$ cat src/rtl/tcdm_wr_unit_ipa.sv
// Two-lane TCDM write unit: pops 8-byte beats from per-lane rx buffers and writes them to TCDM.
// Optional build macro TCDM_WR_SKIP_EMPTY_EN: lanes whose popped strobe is all-zero skip the TCDM write.

module tcdm_wr_lane (
  input  logic        clk_i,
  input  logic        rst_ni,
  input  logic        busy_i,
  input  logic        restart_i,
  input  logic        pop_gnt_i,
  input  logic [31:0] pop_dat_i,
  input  logic [3:0]  pop_strb_i,
  input  logic        tcdm_gnt_i,
  output logic        pop_req_o,
  output logic        tcdm_req_o,
  output logic [3:0]  be_o,
  output logic [31:0] wdata_o,
  output logic        done_nxt_o
);
  typedef enum logic [1:0] {L_WAIT_POP, L_WRITE, L_DONE} lane_e;

`ifdef TCDM_WR_SKIP_EMPTY_EN
  localparam logic SKIP_EMPTY = 1'b1;
`else
  localparam logic SKIP_EMPTY = 1'b0;
`endif

  lane_e       st_q, st_d, adv;
  logic [31:0] dat_q, dat_d;
  logic [3:0]  strb_q, strb_d;

  always_comb begin
    adv    = st_q;
    dat_d  = dat_q;
    strb_d = strb_q;
    case (st_q)
      L_WAIT_POP: if (busy_i && pop_gnt_i) begin
        dat_d  = pop_dat_i;
        strb_d = pop_strb_i;
        adv    = (SKIP_EMPTY && (pop_strb_i == 4'b0000)) ? L_DONE : L_WRITE;
      end
      L_WRITE: if (tcdm_gnt_i) adv = L_DONE;
      default: ;
    endcase
    // done_nxt_o looks at the un-restarted transition so the beat barrier costs no cycle
    st_d = (!busy_i || restart_i) ? L_WAIT_POP : adv;
  end

  always_ff @(posedge clk_i) begin
    if (!rst_ni) begin
      st_q   <= L_WAIT_POP;
      dat_q  <= '0;
      strb_q <= '0;
    end else begin
      st_q   <= st_d;
      dat_q  <= dat_d;
      strb_q <= strb_d;
    end
  end

  assign done_nxt_o = (adv == L_DONE);
  assign pop_req_o  = busy_i && (st_q == L_WAIT_POP);
  assign tcdm_req_o = busy_i && (st_q == L_WRITE);
  assign be_o       = tcdm_req_o ? strb_q : 4'b0000;
  assign wdata_o    = tcdm_req_o ? dat_q : 32'h0;
endmodule

module tcdm_wr_unit_ipa #(
  parameter int MCHAN_LEN_WIDTH = 15,
  parameter int TCDM_ADD_WIDTH  = 32
) (
  input  logic                           clk_i,
  input  logic                           rst_ni,
  input  logic                           cmd_req_i,
  output logic                           cmd_gnt_o,
  input  logic [TCDM_ADD_WIDTH-1:0]      cmd_add_i,
  input  logic [MCHAN_LEN_WIDTH-1:0]     cmd_len_i,
  input  logic [1:0][31:0]               data_pop_dat_i,
  input  logic [1:0][3:0]                data_pop_strb_i,
  output logic [1:0]                     data_pop_req_o,
  input  logic [1:0]                     data_pop_gnt_i,
  output logic [1:0]                     tcdm_req_o,
  input  logic [1:0]                     tcdm_gnt_i,
  output logic [1:0][TCDM_ADD_WIDTH-1:0] tcdm_add_o,
  output logic [1:0]                     tcdm_we_o,
  output logic [1:0][3:0]                tcdm_be_o,
  output logic [1:0][31:0]               tcdm_wdata_o,
  output logic                           done_o
);
  localparam int NUM_LANES = 2;
  localparam logic [MCHAN_LEN_WIDTH:0] ONE      = 1;
  localparam logic [TCDM_ADD_WIDTH-1:0] BEAT_ADD = TCDM_ADD_WIDTH'(8);

  typedef enum logic {S_IDLE, S_BUSY} state_e;

  state_e                    state_q, state_d;
  logic [TCDM_ADD_WIDTH-1:0] base_q, base_d;
  logic [MCHAN_LEN_WIDTH:0]  beats_q, beats_d;
  logic                      done_q, done_d;
  logic                      busy, restart;
  logic [NUM_LANES-1:0]      lane_done_nxt;

  assign busy    = (state_q == S_BUSY);
  assign restart = busy && (&lane_done_nxt);

  always_comb begin
    state_d = state_q;
    base_d  = base_q;
    beats_d = beats_q;
    done_d  = 1'b0;
    case (state_q)
      S_IDLE: if (cmd_req_i && cmd_gnt_o) begin
        base_d  = {cmd_add_i[TCDM_ADD_WIDTH-1:3], 3'b000};
        beats_d = (({{(MCHAN_LEN_WIDTH-2){1'b0}}, cmd_add_i[2:0]} + {1'b0, cmd_len_i}) >> 3) + ONE;
        state_d = S_BUSY;
      end
      default: if (restart) begin
        base_d  = base_q + BEAT_ADD;
        beats_d = beats_q - ONE;
        if (beats_q == ONE) begin
          state_d = S_IDLE;
          done_d  = 1'b1;
        end
      end
    endcase
  end

  always_ff @(posedge clk_i) begin
    if (!rst_ni) begin
      state_q <= S_IDLE;
      base_q  <= '0;
      beats_q <= '0;
      done_q  <= 1'b0;
    end else begin
      state_q <= state_d;
      base_q  <= base_d;
      beats_q <= beats_d;
      done_q  <= done_d;
    end
  end

  // the done cycle is already IDLE but must not accept a new command
  assign cmd_gnt_o = (state_q == S_IDLE) && !done_q;
  assign done_o    = done_q;
  assign tcdm_we_o = tcdm_req_o;

  for (genvar i = 0; i < NUM_LANES; i++) begin : g_lane
    tcdm_wr_lane u_lane (
      .clk_i      (clk_i),
      .rst_ni     (rst_ni),
      .busy_i     (busy),
      .restart_i  (restart),
      .pop_gnt_i  (data_pop_gnt_i[i]),
      .pop_dat_i  (data_pop_dat_i[i]),
      .pop_strb_i (data_pop_strb_i[i]),
      .tcdm_gnt_i (tcdm_gnt_i[i]),
      .pop_req_o  (data_pop_req_o[i]),
      .tcdm_req_o (tcdm_req_o[i]),
      .be_o       (tcdm_be_o[i]),
      .wdata_o    (tcdm_wdata_o[i]),
      .done_nxt_o (lane_done_nxt[i])
    );
    assign tcdm_add_o[i] = tcdm_req_o[i] ? (base_q + TCDM_ADD_WIDTH'(4 * i)) : '0;
  end
endmodule

$ cat config.mk
export PLATFORM = asap7
export DESIGN_NAME = tcdm_wr_unit_ipa
export DESIGN_NICKNAME = d
export VERILOG_FILES = /design/src/rtl/tcdm_wr_unit_ipa.sv
export SDC_FILE = /design/constraint.sdc
export NUM_CORES = 1
export LEC_CHECK = 0
export ABC_AREA = 1
export BUFFER_PORTS_ARGS = -buffer_cell BUFx2_ASAP7_75t_R
export CORE_UTILIZATION = 35
export CORNER = BC
export CTS_BUF_LIST = BUFx16f_ASAP7_75t_R
export DETAILED_ROUTE_END_ITERATION = 12
export PLACE_DENSITY = 0.59
export SKIP_LAST_GASP = 1
export SYNTH_ARGS = -nofsm -noshare
export SYNTH_HDL_FRONTEND = slang
export SYNTH_HIERARCHICAL = 1
export SYNTH_MINIMUM_KEEP_SIZE = 0
export SYNTH_SLANG_ARGS = --single-unit
$ cat constraint.sdc
# times in ps, capacitances in fF
create_clock -name clk_i -period 640 [get_ports clk_i]
set_clock_uncertainty 15 [all_clocks]
set_input_delay 128 -clock clk_i [delete_from_list [all_inputs] [get_ports clk_i]]
set_output_delay 128 -clock clk_i [all_outputs]
set_load 0.5 [all_outputs]
Word-level counts from Yosys, hierarchy flattened

Cells that the tools add are included.
W data, S select, Z words.

Output and inout port bits: 144
Input port bits: 126
Bits in registers: 126
Logic and storage cells: 67

Eq/ne operators: 6
Bitwise operators: 2
Reductions and logical operators: 21
Add/subtract/negate cells: 5
Mux-type cells: 23

Operator list:

| cell                    | number |
|---|---|
| $mux W32                | 7 |
| $mux W16                | 3 |
| $add A32 B3 Y32 const B | 1 |
| $add A32 B4 Y32 const B | 1 |
| $add A3 B15 Y16         | 1 |
| $eq A16 B1 Y1 const B   | 1 |
| $sub A16 B1 Y16 const B | 1 |
| $add A13 B1 Y14 const B | 1 |
| $logic_and A1 B1 Y1     | 9 |
| $mux W2                 | 4 |
| $mux W4                 | 2 |
| $pmux W2 S2             | 2 |
| $reduce_and A2 Y1       | 4 |
| $mux W1                 | 5 |
| $eq A2 B1 Y1 const B    | 2 |
| $eq A2 B2 Y1 const B    | 2 |
| $logic_not A2 Y1        | 2 |
| $reduce_and A3 Y1       | 1 |
| $logic_not A1 Y1        | 2 |
| $ne A2 B1 Y1 const B    | 1 |
| $not A1 Y1              | 2 |
| $reduce_bool A2 Y1      | 1 |
| $reduce_or A2 Y1        | 1 |
| $logic_or A1 B1 Y1      | 1 |

Longest topological paths before layout

Gate-level depths: netlist of run 1.

Depth after elaboration: 8
Mapped depth: 12
Gate-level depth less buffers: 12

By module

Netlist of run 1, hierarchy kept.

Modules (own cells, without submodules):

| module           | area each (um^2) | sequential area each (um^2) | times used | cells an instance |
|---|---|---|---|---|
| tcdm_wr_unit_ipa | 63.685           | 13.705                      | 1          | 582 |
| tcdm_wr_lane     | 30.399           | 11.081                      | 2          | 252 |

Worst setup path before layout of run 1

No wires, ideal clock.

Path type: register to output
Start point: reg state_q, in the netlist busy
End point: out tcdm_add_o[53] in the netlist's numbering
Stages on the path, launching flop included: 10
Path buffers: 5
Arrival: 208.2 ps
Required time: 497.0 ps
Path slack: 288.8 ps
Cell sequence: DFFHQNx1 > BUFx3 > INVx5 > AND3x1 > BUFx2 > BUFx2 > INVx1 > BUFx2 > BUFx2 > NOR2x1

RTL lines:

| item                     | RTL line | text |
|---|---|---|
| start: declaration       | 95       | `state_e state_q, state_d;` |
| start signal: assignment | 134      | `state_q <= state_d;` |
| end: declaration         | 83       | `output logic [1:0][TCDM_ADD_WIDTH-1:0] tcdm_add_o,` |

==> results_dict.tcl, run 1 <==
set metrics [dict create \
    tritoncts "built" \
    cp.arrival_ps 377 \
    total_power_uw 929 \
    portBuffers 264 \
    path_buf_inv 5 \
    period_minus_slack_ps 520 \
    worst-setup-path-type "flip-flop to output port" \
    die_area_um2 435 \
    track_usage_pct 8.70 \
    worst_voltage_drop_across_the_vdd_grid_uv 3790 \
    reg2reg_to "beats_q[7]" \
    gp_congestion 0.544 \
    critical_path.most_common_cell "BUFx3_ASAP7_75t_R" \
    finalCritPeriodShare_pct 81.3 \
    largest_stage_delay_worst_path_ps 86 \
    layout-drive-gt1-share_pct 37.1 \
    avgViaCountPerCell 6.64 \
    worst_r2r_start "busy" \
    mean_area_per_synthesized_cell_um2 0.115 \
    total_clock_buffers_created_by_cts 17 \
    run_status "finished clean" \
    wirelength_m2_um 1290 \
    finalNetCount 1439 \
    setup.reg_to_reg.worst_slack_ps 127 \
    yosysWarningCount 34 \
    cts.sink_count 123 \
    share_of_synthesized_flip_flops_with_an_asynchronous_set_or_reset_pct 0 \
    grt_overflow_total 0 \
    slew_viol_final 0 \
    fin_tns_setup_ps 0 \
    placeableCoreArea_um2 350 \
    drc_errors 0 \
    clockBufferDepth 2 \
    vias 9716 \
    die_h_um 20.9 \
    first_pass_grt_wire_length_um 4820 \
    slowest_stage_cell_crit_path "DFFHQNx1_ASAP7_75t_R" \
    first_global_vias 9266 \
    timing.critical_path.from "busy" \
    top_layer_used "M5" \
    dominantRegCellSynth "DFFHQNx1_ASAP7_75t_R" \
    startpoint_type "flip-flop" \
    min-delay-path-class "flip-flop to flip-flop" \
    timing_hold_violations_final 0 \
    cts.clk_slew.worst_paths_ps 10 \
    grt_start_max_net_pins 41 \
    p_leak_uw 0.0942 \
    rsz0062_at_grt "false" \
    timing.critical_path.depth 7 \
    fin_worst_hold_slack_ps 27.8 \
    drv_cap 0 \
    critical_path.cell_chain "INVx5 -> AND3x1 -> BUFx3 -> INVx1 -> BUFx3 -> NOR2x1 -> BUFx2" \
    timing.critical_path.max_delay_family "buffers and inverters" \
    p_per_area_nw_per_um2 6160 \
    io_pins 270 \
    flow.area_growth_from_synthesis_pct 21.1 \
    ctsRootBufferMaster "BUFx16f_ASAP7_75t_R" \
    fin_cells 1464 \
    cts_resized 0 \
    syn_inst 1086 \
    finalSetupViolations 0 \
    worst_setup_path_endpoint "tcdm_add_o[45]" \
    maximum_fanout_along_the_worst_path 40 \
    dp.cells 1432 \
    totalWireLength_um 3150 \
    hold_buffers 0 \
    synth_area_leaders "DFFHQNx1_ASAP7_75t_R (29%), AOI21x1_ASAP7_75t_R (11%), NAND2x1_ASAP7_75t_R (8.2%)" \
    timing.reg2reg.worst_path_depth 11 \
    yosys_reg_bits 123 \
    post_synth_instance_area_um2 124 \
    ant_nets 0 \
    timing.max_slew.rel_slack_pct 29.2 \
    antenna_cells_inserted 0 \
    worstSkewPairLatency_ps 48 \
    post-cts-setup-buffer-count 0 \
    cts_htree_levels 4 \
    detailedRoute.firstPassIterationCount 4 \
    m4_length_um 295 \
    crit_required_ps 497 \
    synth_sequential_area_ratio_pct 28.8 \
    critPathCaptureType "output port" \
    drtIter0Drc 121 \
    synth_top_cell_by_area "DFFHQNx1_ASAP7_75t_R" \
    maxClockFrequency_mhz 1920 \
    synth_cell_type_count 39 \
    wire_length_on_m3_um 1410 \
    worst_pin_slew_ps 227 \
    synth_top_area_share_pct 28.8 \
    start_util_pct 35.6 \
    mean_routed_wirelength_per_cell_um 2.15 \
    num_rows 69 \
    place_hpwl_um 2360 \
    die_w_um 20.9 \
]
## where the power goes
| group | total (uW) | internal [uW] | switching (uW) | leakage [uW] |
|---|---|---|---|---|
| registers | 329 | 312 | 16.9 | 0.0201 |
| clock network | 453 | 294 | 159 | 0.00722 |
| logic | 146 | 61.0 | 85.0 | 0.0669 |
| total | 929 | 668 | 261 | 0.0942 |
## worst min path at each step
stage / start / to / slack (ps) / depth (start not counted)
2_1_floorplan: g_lane[0].u_lane/dat_q[0] / g_lane[0].u_lane/dat_q[0] / 27 / 3
3_3_place_gp: g_lane[1].u_lane/dat_q[6] / g_lane[1].u_lane/dat_q[6] / 27 / 3
3_5_place_dp: g_lane[1].u_lane/dat_q[13] / g_lane[1].u_lane/dat_q[13] / 28 / 3
4_1_cts: g_lane[1].u_lane/dat_q[13] / g_lane[1].u_lane/dat_q[13] / 28 / 3
5_1_grt: g_lane[0].u_lane/dat_q[14] / g_lane[0].u_lane/dat_q[14] / 30 / 3
6_report: g_lane[0].u_lane/dat_q[0] / g_lane[0].u_lane/dat_q[0] / 28 / 3
## worst register-to-register path, stage by stage (launching register included)
cell and delay, ps:
DFFHQNx1_ASAP7_75t_R 91, INVx5_ASAP7_75t_R 30, NAND2x2_ASAP7_75t_R 87, NOR2x2_ASAP7_75t_R 27, NOR3x1_ASAP7_75t_R 12, AND3x1_ASAP7_75t_R 19, BUFx3_ASAP7_75t_R 34, NOR2x2_ASAP7_75t_R 62
INVx2_ASAP7_75t_R 69, OA22x2_ASAP7_75t_R 34, AOI21x1_ASAP7_75t_R 7, AOI211x1_ASAP7_75t_R 11
## routing by layer
layer,track usage [%],vias up
M1,-,3923
M2,20.6,5068
M3,16.4,561
M4,2.70,164
M5,2.96,0
M6,0,0
M7,0,-
## layout by cell type (no fill, tap or decap), types with 3 or more instances in the layout
| master | synthesis | final |
|---|---|---|
| BUFx2_ASAP7_75t_R | 56 | 264 |
| INVx1_ASAP7_75t_R | 159 | 160 |
| DFFHQNx1_ASAP7_75t_R | 123 | 123 |
| AOI21x1_ASAP7_75t_R | 118 | 118 |
| NAND2x1_ASAP7_75t_R | 117 | 117 |
| NOR2x1_ASAP7_75t_R | 103 | 103 |
| AND2x2_ASAP7_75t_R | 88 | 88 |
| OAI21x1_ASAP7_75t_R | 86 | 86 |
| OA21x2_ASAP7_75t_R | 49 | 49 |
| AO21x1_ASAP7_75t_R | 35 | 35 |
| AND3x1_ASAP7_75t_R | 25 | 25 |
| BUFx16f_ASAP7_75t_R | 0 | 20 |
| BUFx3_ASAP7_75t_R | 10 | 13 |
| AO32x1_ASAP7_75t_R | 12 | 12 |
| INVx2_ASAP7_75t_R | 8 | 11 |
| NOR2x2_ASAP7_75t_R | 11 | 11 |
| NAND2x2_ASAP7_75t_R | 10 | 10 |
| NOR3x1_ASAP7_75t_R | 8 | 8 |
| XOR2x2_ASAP7_75t_R | 8 | 8 |
| NAND3x1_ASAP7_75t_R | 7 | 7 |
| AOI22x1_ASAP7_75t_R | 6 | 6 |
| AO221x1_ASAP7_75t_R | 6 | 6 |
| OR4x1_ASAP7_75t_R | 6 | 6 |
| OR5x1_ASAP7_75t_R | 5 | 5 |
| TIELOx1_ASAP7_75t_R | 1 | 5 |
| OR3x1_ASAP7_75t_R | 4 | 4 |
| AND5x1_ASAP7_75t_R | 4 | 4 |
| INVx5_ASAP7_75t_R | 1 | 4 |
| INVx3_ASAP7_75t_R | 0 | 3 |
## kinds of logic after synthesis
logic type,synth area share [%]
AO/OA/AOI/OAI,28.7
buffers and inverters,10.8
AND/OR/NAND/NOR,30.2
flip-flops,28.8
XOR/XNOR,1.44
other,0.0351
## per-stage QoR
stage	cell area [um^2]	worst slack [ps]	util (%)
3_3_place_gp	143	142	40.9
6_report	151	120	43.0
2_1_floorplan	125	289	-
4_1_cts	151	115	43.0
5_1_grt	151	102	43.0
3_5_place_dp	143	139	40.9
## cell usage after synthesis (4+ instances only)
cell type / number
AND2x2_ASAP7_75t_R: 88
AND3x1_ASAP7_75t_R: 25
AND5x1_ASAP7_75t_R: 4
AO21x1_ASAP7_75t_R: 35
AO221x1_ASAP7_75t_R: 6
AO32x1_ASAP7_75t_R: 12
AOI21x1_ASAP7_75t_R: 118
AOI22x1_ASAP7_75t_R: 6
BUFx2_ASAP7_75t_R: 56
BUFx3_ASAP7_75t_R: 10
BUFx6f_ASAP7_75t_R: 6
DFFHQNx1_ASAP7_75t_R: 123
INVx1_ASAP7_75t_R: 159
INVx2_ASAP7_75t_R: 8
NAND2x1_ASAP7_75t_R: 117
NAND2x2_ASAP7_75t_R: 10
NAND3x1_ASAP7_75t_R: 7
NOR2x1_ASAP7_75t_R: 103
NOR2x2_ASAP7_75t_R: 11
NOR3x1_ASAP7_75t_R: 8
OA21x2_ASAP7_75t_R: 49
OAI21x1_ASAP7_75t_R: 86
OR3x1_ASAP7_75t_R: 4
OR4x1_ASAP7_75t_R: 6
OR5x1_ASAP7_75t_R: 5
XOR2x2_ASAP7_75t_R: 8
## state kept, by name, summed over array words and instances, names as in the netlist
signal,flops
base_q,29
beats_q,16
busy,1
done_o,1
g_lane.u_lane/dat_q,64
g_lane.u_lane/st_q,4
g_lane.u_lane/strb_q,8
## final cells by class
cell class / count / area, um^2
Fill cell: 1888 / 199
Tie cell: 5 / 0.219
Sequential cell: 123 / 35.9
Inverter: 168 / 7.52
Multi-Input combinational cell: 721 / 75.1
Timing Repair Buffer: 277 / 20.4
Clock inverter: 12 / 1.18
Tap cell: 138 / 4.02
Clock buffer: 20 / 6.42
Note: power is estimated with default switching activity, not from simulation.
==> inputs of run 2 (changes only) <==
--- a/config.mk
+++ b/config.mk
@@ -11,7 +11,7 @@
 export CORNER = BC
 export CTS_BUF_LIST = BUFx16f_ASAP7_75t_R
 export DETAILED_ROUTE_END_ITERATION = 12
-export PLACE_DENSITY = 0.59
+export PLACE_DENSITY = 0.61
 export SKIP_LAST_GASP = 1
 export SYNTH_ARGS = -nofsm -noshare
 export SYNTH_HDL_FRONTEND = slang
==> constraint.sdc (replaced) <==
# times in ps, capacitances in fF
create_clock -name clk_i -period 420 [get_ports clk_i]
set_clock_uncertainty 15 [all_clocks]
set_input_delay 84 -clock clk_i [delete_from_list [all_inputs] [get_ports clk_i]]
set_output_delay 84 -clock clk_i [all_outputs]
set_load 0.5 [all_outputs]
==> run 2 against run 1 <==
Core utilization grew 0.34 points. Non-clock buffer count rose by 5. First-iteration DRC count unchanged. Wire length is 2.4% lower. Sequential share of layout area shrank 0.19 points. Register-to-register slack worse by 14 ps. Clock power is 71% higher. Die area did not move. Via count decreased by 0.37%. Global-route usage shrank 0.24 points. Power grew 61%. Critical path type unchanged. Highest routed layer unchanged.
==> results_dict.tcl, run 2 (synthesized netlist as in run 1, its figures left out) <==
set metrics [dict create \
    fin_tns_setup_ps 0 \
    cp.arrival_ps 244 \
    post-cts-setup-buffer-count 0 \
    postPlaceCellArea_um2 144 \
    io_pins 270 \
    layout_setup_ws_ps 77.1 \
    place_hpwl_um 2320 \
    hold_buffers 0 \
    setup.reg_to_reg.worst_slack_ps 114 \
    leading_cell_type_in_the_layout_fill_and_taps_excluded "BUFx2_ASAP7_75t_R" \
    cts_htree_levels 4 \
    totalWireLength_um 3080 \
    timing_hold_violations_final 0 \
    crit_required_ps 321 \
    die_area_um2 435 \
    start_util_pct 35.6 \
    num_rows 69 \
    slew_viol_final 0 \
    detailedRoute.firstPassIterationCount 4 \
    min-delay-path-class "flip-flop to flip-flop" \
    period_minus_slack_ps 343 \
    p_leak_uw 0.0956 \
    largest_stage_delay_worst_path_ps 48 \
    finalSetupViolations 0 \
    p_per_area_nw_per_um2 9850 \
    first_pass_grt_wire_length_um 4720 \
    cts.sink_count 123 \
    worstSkewPairLatency_ps 49 \
    run_status "finished clean" \
    grt_util_m2_pct 19.5 \
    rsz0062_at_grt "false" \
    timing.max_slew.rel_slack_pct 54.3 \
    comb_power_share_pct 14.9 \
    die_h_um 20.9 \
    drv_cap 0 \
    first_global_vias 9274 \
    vias 9680 \
    total_clock_buffers_created_by_cts 17 \
    die_w_um 20.9 \
    mean_routed_wirelength_per_cell_um 2.09 \
    track_usage_pct 8.46 \
    drtIter0Drc 121 \
    p_int_uw 1100 \
    clockBufferDepth 2 \
    tritoncts "built" \
    largest_register "g_lane.u_lane/dat_q" \
    avgViaCountPerCell 6.59 \
    worst_pin_slew_ps 146 \
    worst_voltage_drop_across_the_vdd_grid_uv 4460 \
    finalCritPeriodShare_pct 81.6 \
    placeableCoreArea_um2 350 \
    maximum_fanout_along_the_worst_path 25 \
    grt_overflow_total 0 \
    layout_top_registers "g_lane.u_lane/dat_q (64), base_q (29), beats_q (16)" \
    antenna_cells_inserted 0 \
    final_design_area_no_fill_um2 152 \
    cts.clk_slew.worst_paths_ps 11 \
    finalNetCount 1444 \
    pwr-share-clk_pct 51.7 \
    slowest_stage_cell_crit_path "DFFHQNx1_ASAP7_75t_R" \
    critical_path.cell_chain "INVx5 -> AND3x1 -> INVx1 -> BUFx3 -> NOR2x1 -> BUFx2" \
    startpoint_type "flip-flop" \
    drc_errors 0 \
    layout-drive-gt1-share_pct 37.4 \
    ant_nets 0 \
    place_worst_setup_slack_ps 84.1 \
    timing.critical_path.max_delay_family "buffers and inverters" \
    gr-usage-m4_pct 3.02 \
    global_route.peak_usage_layer "M2" \
    gr-usage-m3_pct 16.0 \
    maxClockFrequency_mhz 2920 \
    worst-setup-path-type "flip-flop to output port" \
    layout.cells.most_common_list "BUFx2_ASAP7_75t_R (264), INVx1_ASAP7_75t_R (159), DFFHQNx1_ASAP7_75t_R (123)" \
    largest_register_ff_count 64 \
    fin_worst_hold_slack_ps 27.9 \
    portBuffers 264 \
    switching_power_uw 400 \
    flow.area_growth_from_synthesis_pct 22.0 \
    path_buf_inv 4 \
    critPathCaptureType "output port" \
    sequentialPowerShare_pct 33.4 \
    power.share.switching_pct 26.7 \
    ctsRootBufferMaster "BUFx16f_ASAP7_75t_R" \
    grt_start_max_net_pins 40 \
    gp_congestion 0.547 \
    cts_resized 0 \
]
run 2: cell types whose count changed in the layout (fill, tap and decap cells not counted), sizes merged:
cell     before  now
BUF         297  306
CKINVDC       1    0
INV         179  176
run 2: worst min-delay path: stages (launching register included):
cell	delay, ps
DFFHQNx1_ASAP7_75t_R	34
INVx1_ASAP7_75t_R	7
OAI21x1_ASAP7_75t_R	6
AOI21x1_ASAP7_75t_R	6
run 2: per-layer routing:
metal	part of all wire (%)	up-vias	wire, um
M7	0	-	0
M6	0	0	0
M5	5.4	0	167
M4	10	157	317
M3	45	558	1380
M2	39	5031	1210
M1	-	3934	-
run 2: worst paths after layout:
kind | endpoint | start | cells after the start
min | g_lane[1].u_lane/dat_q[29] | g_lane[1].u_lane/dat_q[29] | 3
max reg2reg | beats_q[7] | busy | 10
min reg2reg | g_lane[1].u_lane/dat_q[29] | g_lane[1].u_lane/dat_q[29] | 3
max | tcdm_add_o[45] | busy | 6
run 2: per-stage QoR:
stage,utilization (%),power (uW),instances
after global placement,41.0,734,1437
final,43.4,1500,1469
after detailed placement,41.0,735,1437
after global routing,43.4,1530,1469
after CTS,43.4,1510,1469
after floorplan,-,687,1090
run 2: final cells by class:
type	instances	area, um^2
clock buffer	24	7.70
clock inverter	8	0.656
fill	1951	198
inverter	168	7.52
multi-input combinational	721	75.1
sequential	123	35.9
tap	138	4.02
tie	5	0.219
timing repair buffer	282	20.8
run 2: power groups by stage:
stage                     clock network, uW  logic [uW]  registers (uW)
after floorplan                           0         183             504
after detailed placement                  0         224             511
after CTS                               781         225             500
after global placement                    0         223             511
after global routing                    794         235             501
final                                   773         223             500
==> inputs of run 3 (changes only) <==
--- a/config.mk
+++ b/config.mk
@@ -5,13 +5,13 @@
 export SDC_FILE = /design/constraint.sdc
 export NUM_CORES = 1
 export LEC_CHECK = 0
-export ABC_AREA = 1
+export ABC_AREA = 0
 export BUFFER_PORTS_ARGS = -buffer_cell BUFx2_ASAP7_75t_R
 export CORE_UTILIZATION = 35
 export CORNER = BC
 export CTS_BUF_LIST = BUFx16f_ASAP7_75t_R
 export DETAILED_ROUTE_END_ITERATION = 12
-export PLACE_DENSITY = 0.61
+export PLACE_DENSITY = 0.63
 export SKIP_LAST_GASP = 1
 export SYNTH_ARGS = -nofsm -noshare
 export SYNTH_HDL_FRONTEND = slang
==> constraint.sdc (replaced) <==
# times in ps, capacitances in fF
create_clock -name clk_i -period 310 [get_ports clk_i]
set_clock_uncertainty 15 [all_clocks]
set_input_delay 62 -clock clk_i [delete_from_list [all_inputs] [get_ports clk_i]]
set_output_delay 62 -clock clk_i [all_outputs]
set_load 0.5 [all_outputs]
==> run 3 against run 2 <==
Power increased by 28%. Sequential cell count unchanged. Critical path depth unchanged. Core utilization increased by 1.0 points. Die area decreased by 13%. Wire length decreased by 12%. Combinational power increased by 40%. Hold slack got worse by 11 ps. Design area decreased by 12%. Setup slack got worse by 66 ps. Critical endpoint is now tcdm_add_o[59]. Synthesized area decreased by 14%. Clock-buffer cell count decreased by 4.
==> results_dict.tcl, run 3 <==
set metrics [dict create \
    cts.clk_slew.worst_paths_ps 10 \
    leading_cell_type_in_the_layout_fill_and_taps_excluded "BUFx2_ASAP7_75t_R" \
    detailedRoute.firstPassIterationCount 6 \
    hold_path.startpoint "cmd_add_i[29]" \
    final_design_area_no_fill_um2 134 \
    total_clock_buffers_created_by_cts 17 \
    layout_top_registers "g_lane.u_lane/dat_q (64), base_q (29), beats_q (16)" \
    finalCritPeriodShare_pct 96.5 \
    yosysWarningCount 34 \
    grt_overflow_total 0 \
    p_per_area_nw_per_um2 14300 \
    worst_voltage_drop_across_the_vdd_grid_uv 7250 \
    place_worst_setup_slack_ps 40.2 \
    share_of_synthesized_flip_flops_with_an_asynchronous_set_or_reset_pct 0 \
    hold_buffers 0 \
    cts.sink_count 123 \
    synth_common_cells "INVx1_ASAP7_75t_R (128), DFFHQNx1_ASAP7_75t_R (123), NOR2x1_ASAP7_75t_R (88)" \
    track_usage_pct 8.48 \
    synth_cell_type_count 39 \
    grt_start_max_net_pins 72 \
    largest_stage_delay_worst_path_ps 52 \
    layout_setup_ws_ps 10.7 \
    leading_cell_type_by_number_of_instances_after_synthesis "INVx1_ASAP7_75t_R" \
    drv_cap 0 \
    timing.reg2reg.worst_path_depth 10 \
    mean_routed_wirelength_per_cell_um 2.10 \
    finalSetupViolations 0 \
    die_w_um 19.5 \
    worst_hold_path.endpoint "base_q[29]" \
    wirelength_m2_um 1100 \
    worst-setup-path-type "flip-flop to output port" \
    vias 8528 \
    period_minus_slack_ps 299 \
    startpoint_type "flip-flop" \
    ctsRootBufferMaster "BUFx16f_ASAP7_75t_R" \
    largest_register "g_lane.u_lane/dat_q" \
    gp_congestion 0.557 \
    drc_errors 0 \
    yosys_reg_bits 123 \
    dominantRegCellSynth "DFFHQNx1_ASAP7_75t_R" \
    fin_tns_setup_ps 0 \
    critPathCaptureType "output port" \
    place_hpwl_um 1990 \
    crit_required_ps 233 \
    reg2reg_to "base_q[12]" \
    cp.arrival_ps 222 \
    dp.cells 1251 \
    postPlaceCellArea_um2 126 \
    worst_pin_slew_ps 101 \
    antenna_cells_inserted 0 \
    totalWireLength_um 2700 \
    setup.reg_to_reg.worst_slack_ps 41 \
    total_power_uw 1920 \
    layout-drive-gt1-share_pct 55.5 \
    rsz0062_at_grt "false" \
    drtIter0Drc 200 \
    flow.area_growth_from_synthesis_pct 24.8 \
    synth_area_leaders "DFFHQNx1_ASAP7_75t_R (33%), OA211x2_ASAP7_75t_R (9.5%), NOR2x1_ASAP7_75t_R (7.2%)" \
    slew_viol_final 0 \
    mean_area_per_synthesized_cell_um2 0.118 \
    cts_htree_levels 4 \
    worst_hold_path_depth 3 \
    maxClockFrequency_mhz 3340 \
    portBuffers 264 \
    avgViaCountPerCell 6.63 \
    synth_top_area_share_pct 33.4 \
    fin_cells 1286 \
    first_pass_grt_wire_length_um 4180 \
    p_leak_uw 0.0894 \
    wire_length_on_m3_um 1190 \
    timing.critical_path.from "g_lane[1].u_lane/st_q[1]" \
    largest_register_ff_count 64 \
    placeableCoreArea_um2 301 \
    run_status "finished clean" \
    post_synth_instance_area_um2 107 \
    worstSkewPairLatency_ps 47 \
    num_rows 64 \
    layout.cells.most_common_list "BUFx2_ASAP7_75t_R (264), INVx1_ASAP7_75t_R (127), DFFHQNx1_ASAP7_75t_R (122)" \
    m4_length_um 260 \
    start_util_pct 35.6 \
    die_area_um2 380 \
    synth_sequential_area_ratio_pct 33.4 \
    min-delay-path-class "primary input to flip-flop" \
    timing_hold_violations_final 0 \
    tritoncts "built" \
    clockBufferDepth 2 \
    ant_nets 0 \
    maximum_fanout_along_the_worst_path 32 \
    syn_inst 906 \
    first_global_vias 8100 \
    critical_path.cell_chain "NAND2x1 -> OR2x2 -> INVx1 -> BUFx3 -> AND2x4 -> BUFx2" \
    io_pins 270 \
    synth_top_cell_by_area "DFFHQNx1_ASAP7_75t_R" \
    timing.max_slew.rel_slack_pct 68.4 \
    die_h_um 19.5 \
    slowest_stage_cell_crit_path "DFFHQNx2_ASAP7_75t_R" \
    finalNetCount 1271 \
    worst_r2r_start "g_lane[0].u_lane/st_q[0]" \
]
-- run 3: cell types whose count changed after synthesis, moves of 13 or more --
cell	previous run	this run
OAI21x1_ASAP7_75t_R	86	6
OR2x2_ASAP7_75t_R	0	65
NOR2x1_ASAP7_75t_R	103	88
INVx1_ASAP7_75t_R	159	128
AOI21x1_ASAP7_75t_R	118	20
BUFx2_ASAP7_75t_R	56	40
XNOR2x2_ASAP7_75t_R	1	14
OA211x2_ASAP7_75t_R	2	87
NAND2x1_ASAP7_75t_R	117	11
OR2x4_ASAP7_75t_R	0	14
-- run 3: worst max-delay path, delay by kind of cell (launching register included) --
kind / cells / cell delay [ps]
buf+inv: 3 / 41
simple gates: 3 / 63
flops: 1 / 52
-- run 3: kinds of logic after synthesis --
logic type | count (synthesis) | synth area share [%]
simple gates | 344 | 29.3
compound gates | 223 | 23.3
buf+inv | 194 | 10.8
flops | 123 | 33.4
xor+xnor | 21 | 3.14
other cells | 1 | 0.0408
-- run 3: layout make-up --
class | instances | area, um^2
fillers | 1601 | 168
multi-input cells | 588 | 59.8
flip-flops and latches | 123 | 35.9
repair buffers | 282 | 21.4
clock buffers | 20 | 6.42
inverters | 128 | 5.64
well taps | 128 | 3.73
clock inverters | 12 | 0.773
tie cells | 5 | 0.219
-- run 3: routing by layer --
layer,global-route usage [%],share of wire [%]
M6,0,0
M3,15.5,44
M5,3.11,5.4
M2,19.5,41
M4,3.66,9.6
M7,0,0
-- run 3: what timing repair did --
action	4_1_cts	5_1_grt
setup buffers	0	3
setup endpoints to repair	19	58
pin swaps	0	1
resized for setup	2	4
-- run 3: how the worst max path moves through the flow --
stage / to / slack [ps]
finish: tcdm_add_o[59] / 11
global route: tcdm_add_o[59] / 0.4
CTS: tcdm_add_o[28] / 2
detailed placement: beats_q[1] / 40
global placement: beats_q[1] / 40
floorplan: tcdm_add_o[22] / 2
-- run 3: power breakdown --
group	switching (uW)	total [uW]	leakage [uW]	internal (uW)
combinational	128	312	0.0623	184
clock	308	908	0.00700	600
sequential	37.4	696	0.0201	658
total	473	1920	0.0894	1440
-- run 3: through the flow --
stage / hold WS [ps] / utilization (%)
6_report: 16.9 / 44.4
5_1_grt: 16.2 / 44.4
4_1_cts: 12.6 / 44.3
3_5_place_dp: 26.4 / 41.9
3_3_place_gp: 26.5 / 41.9
2_1_floorplan: 23.8 / -
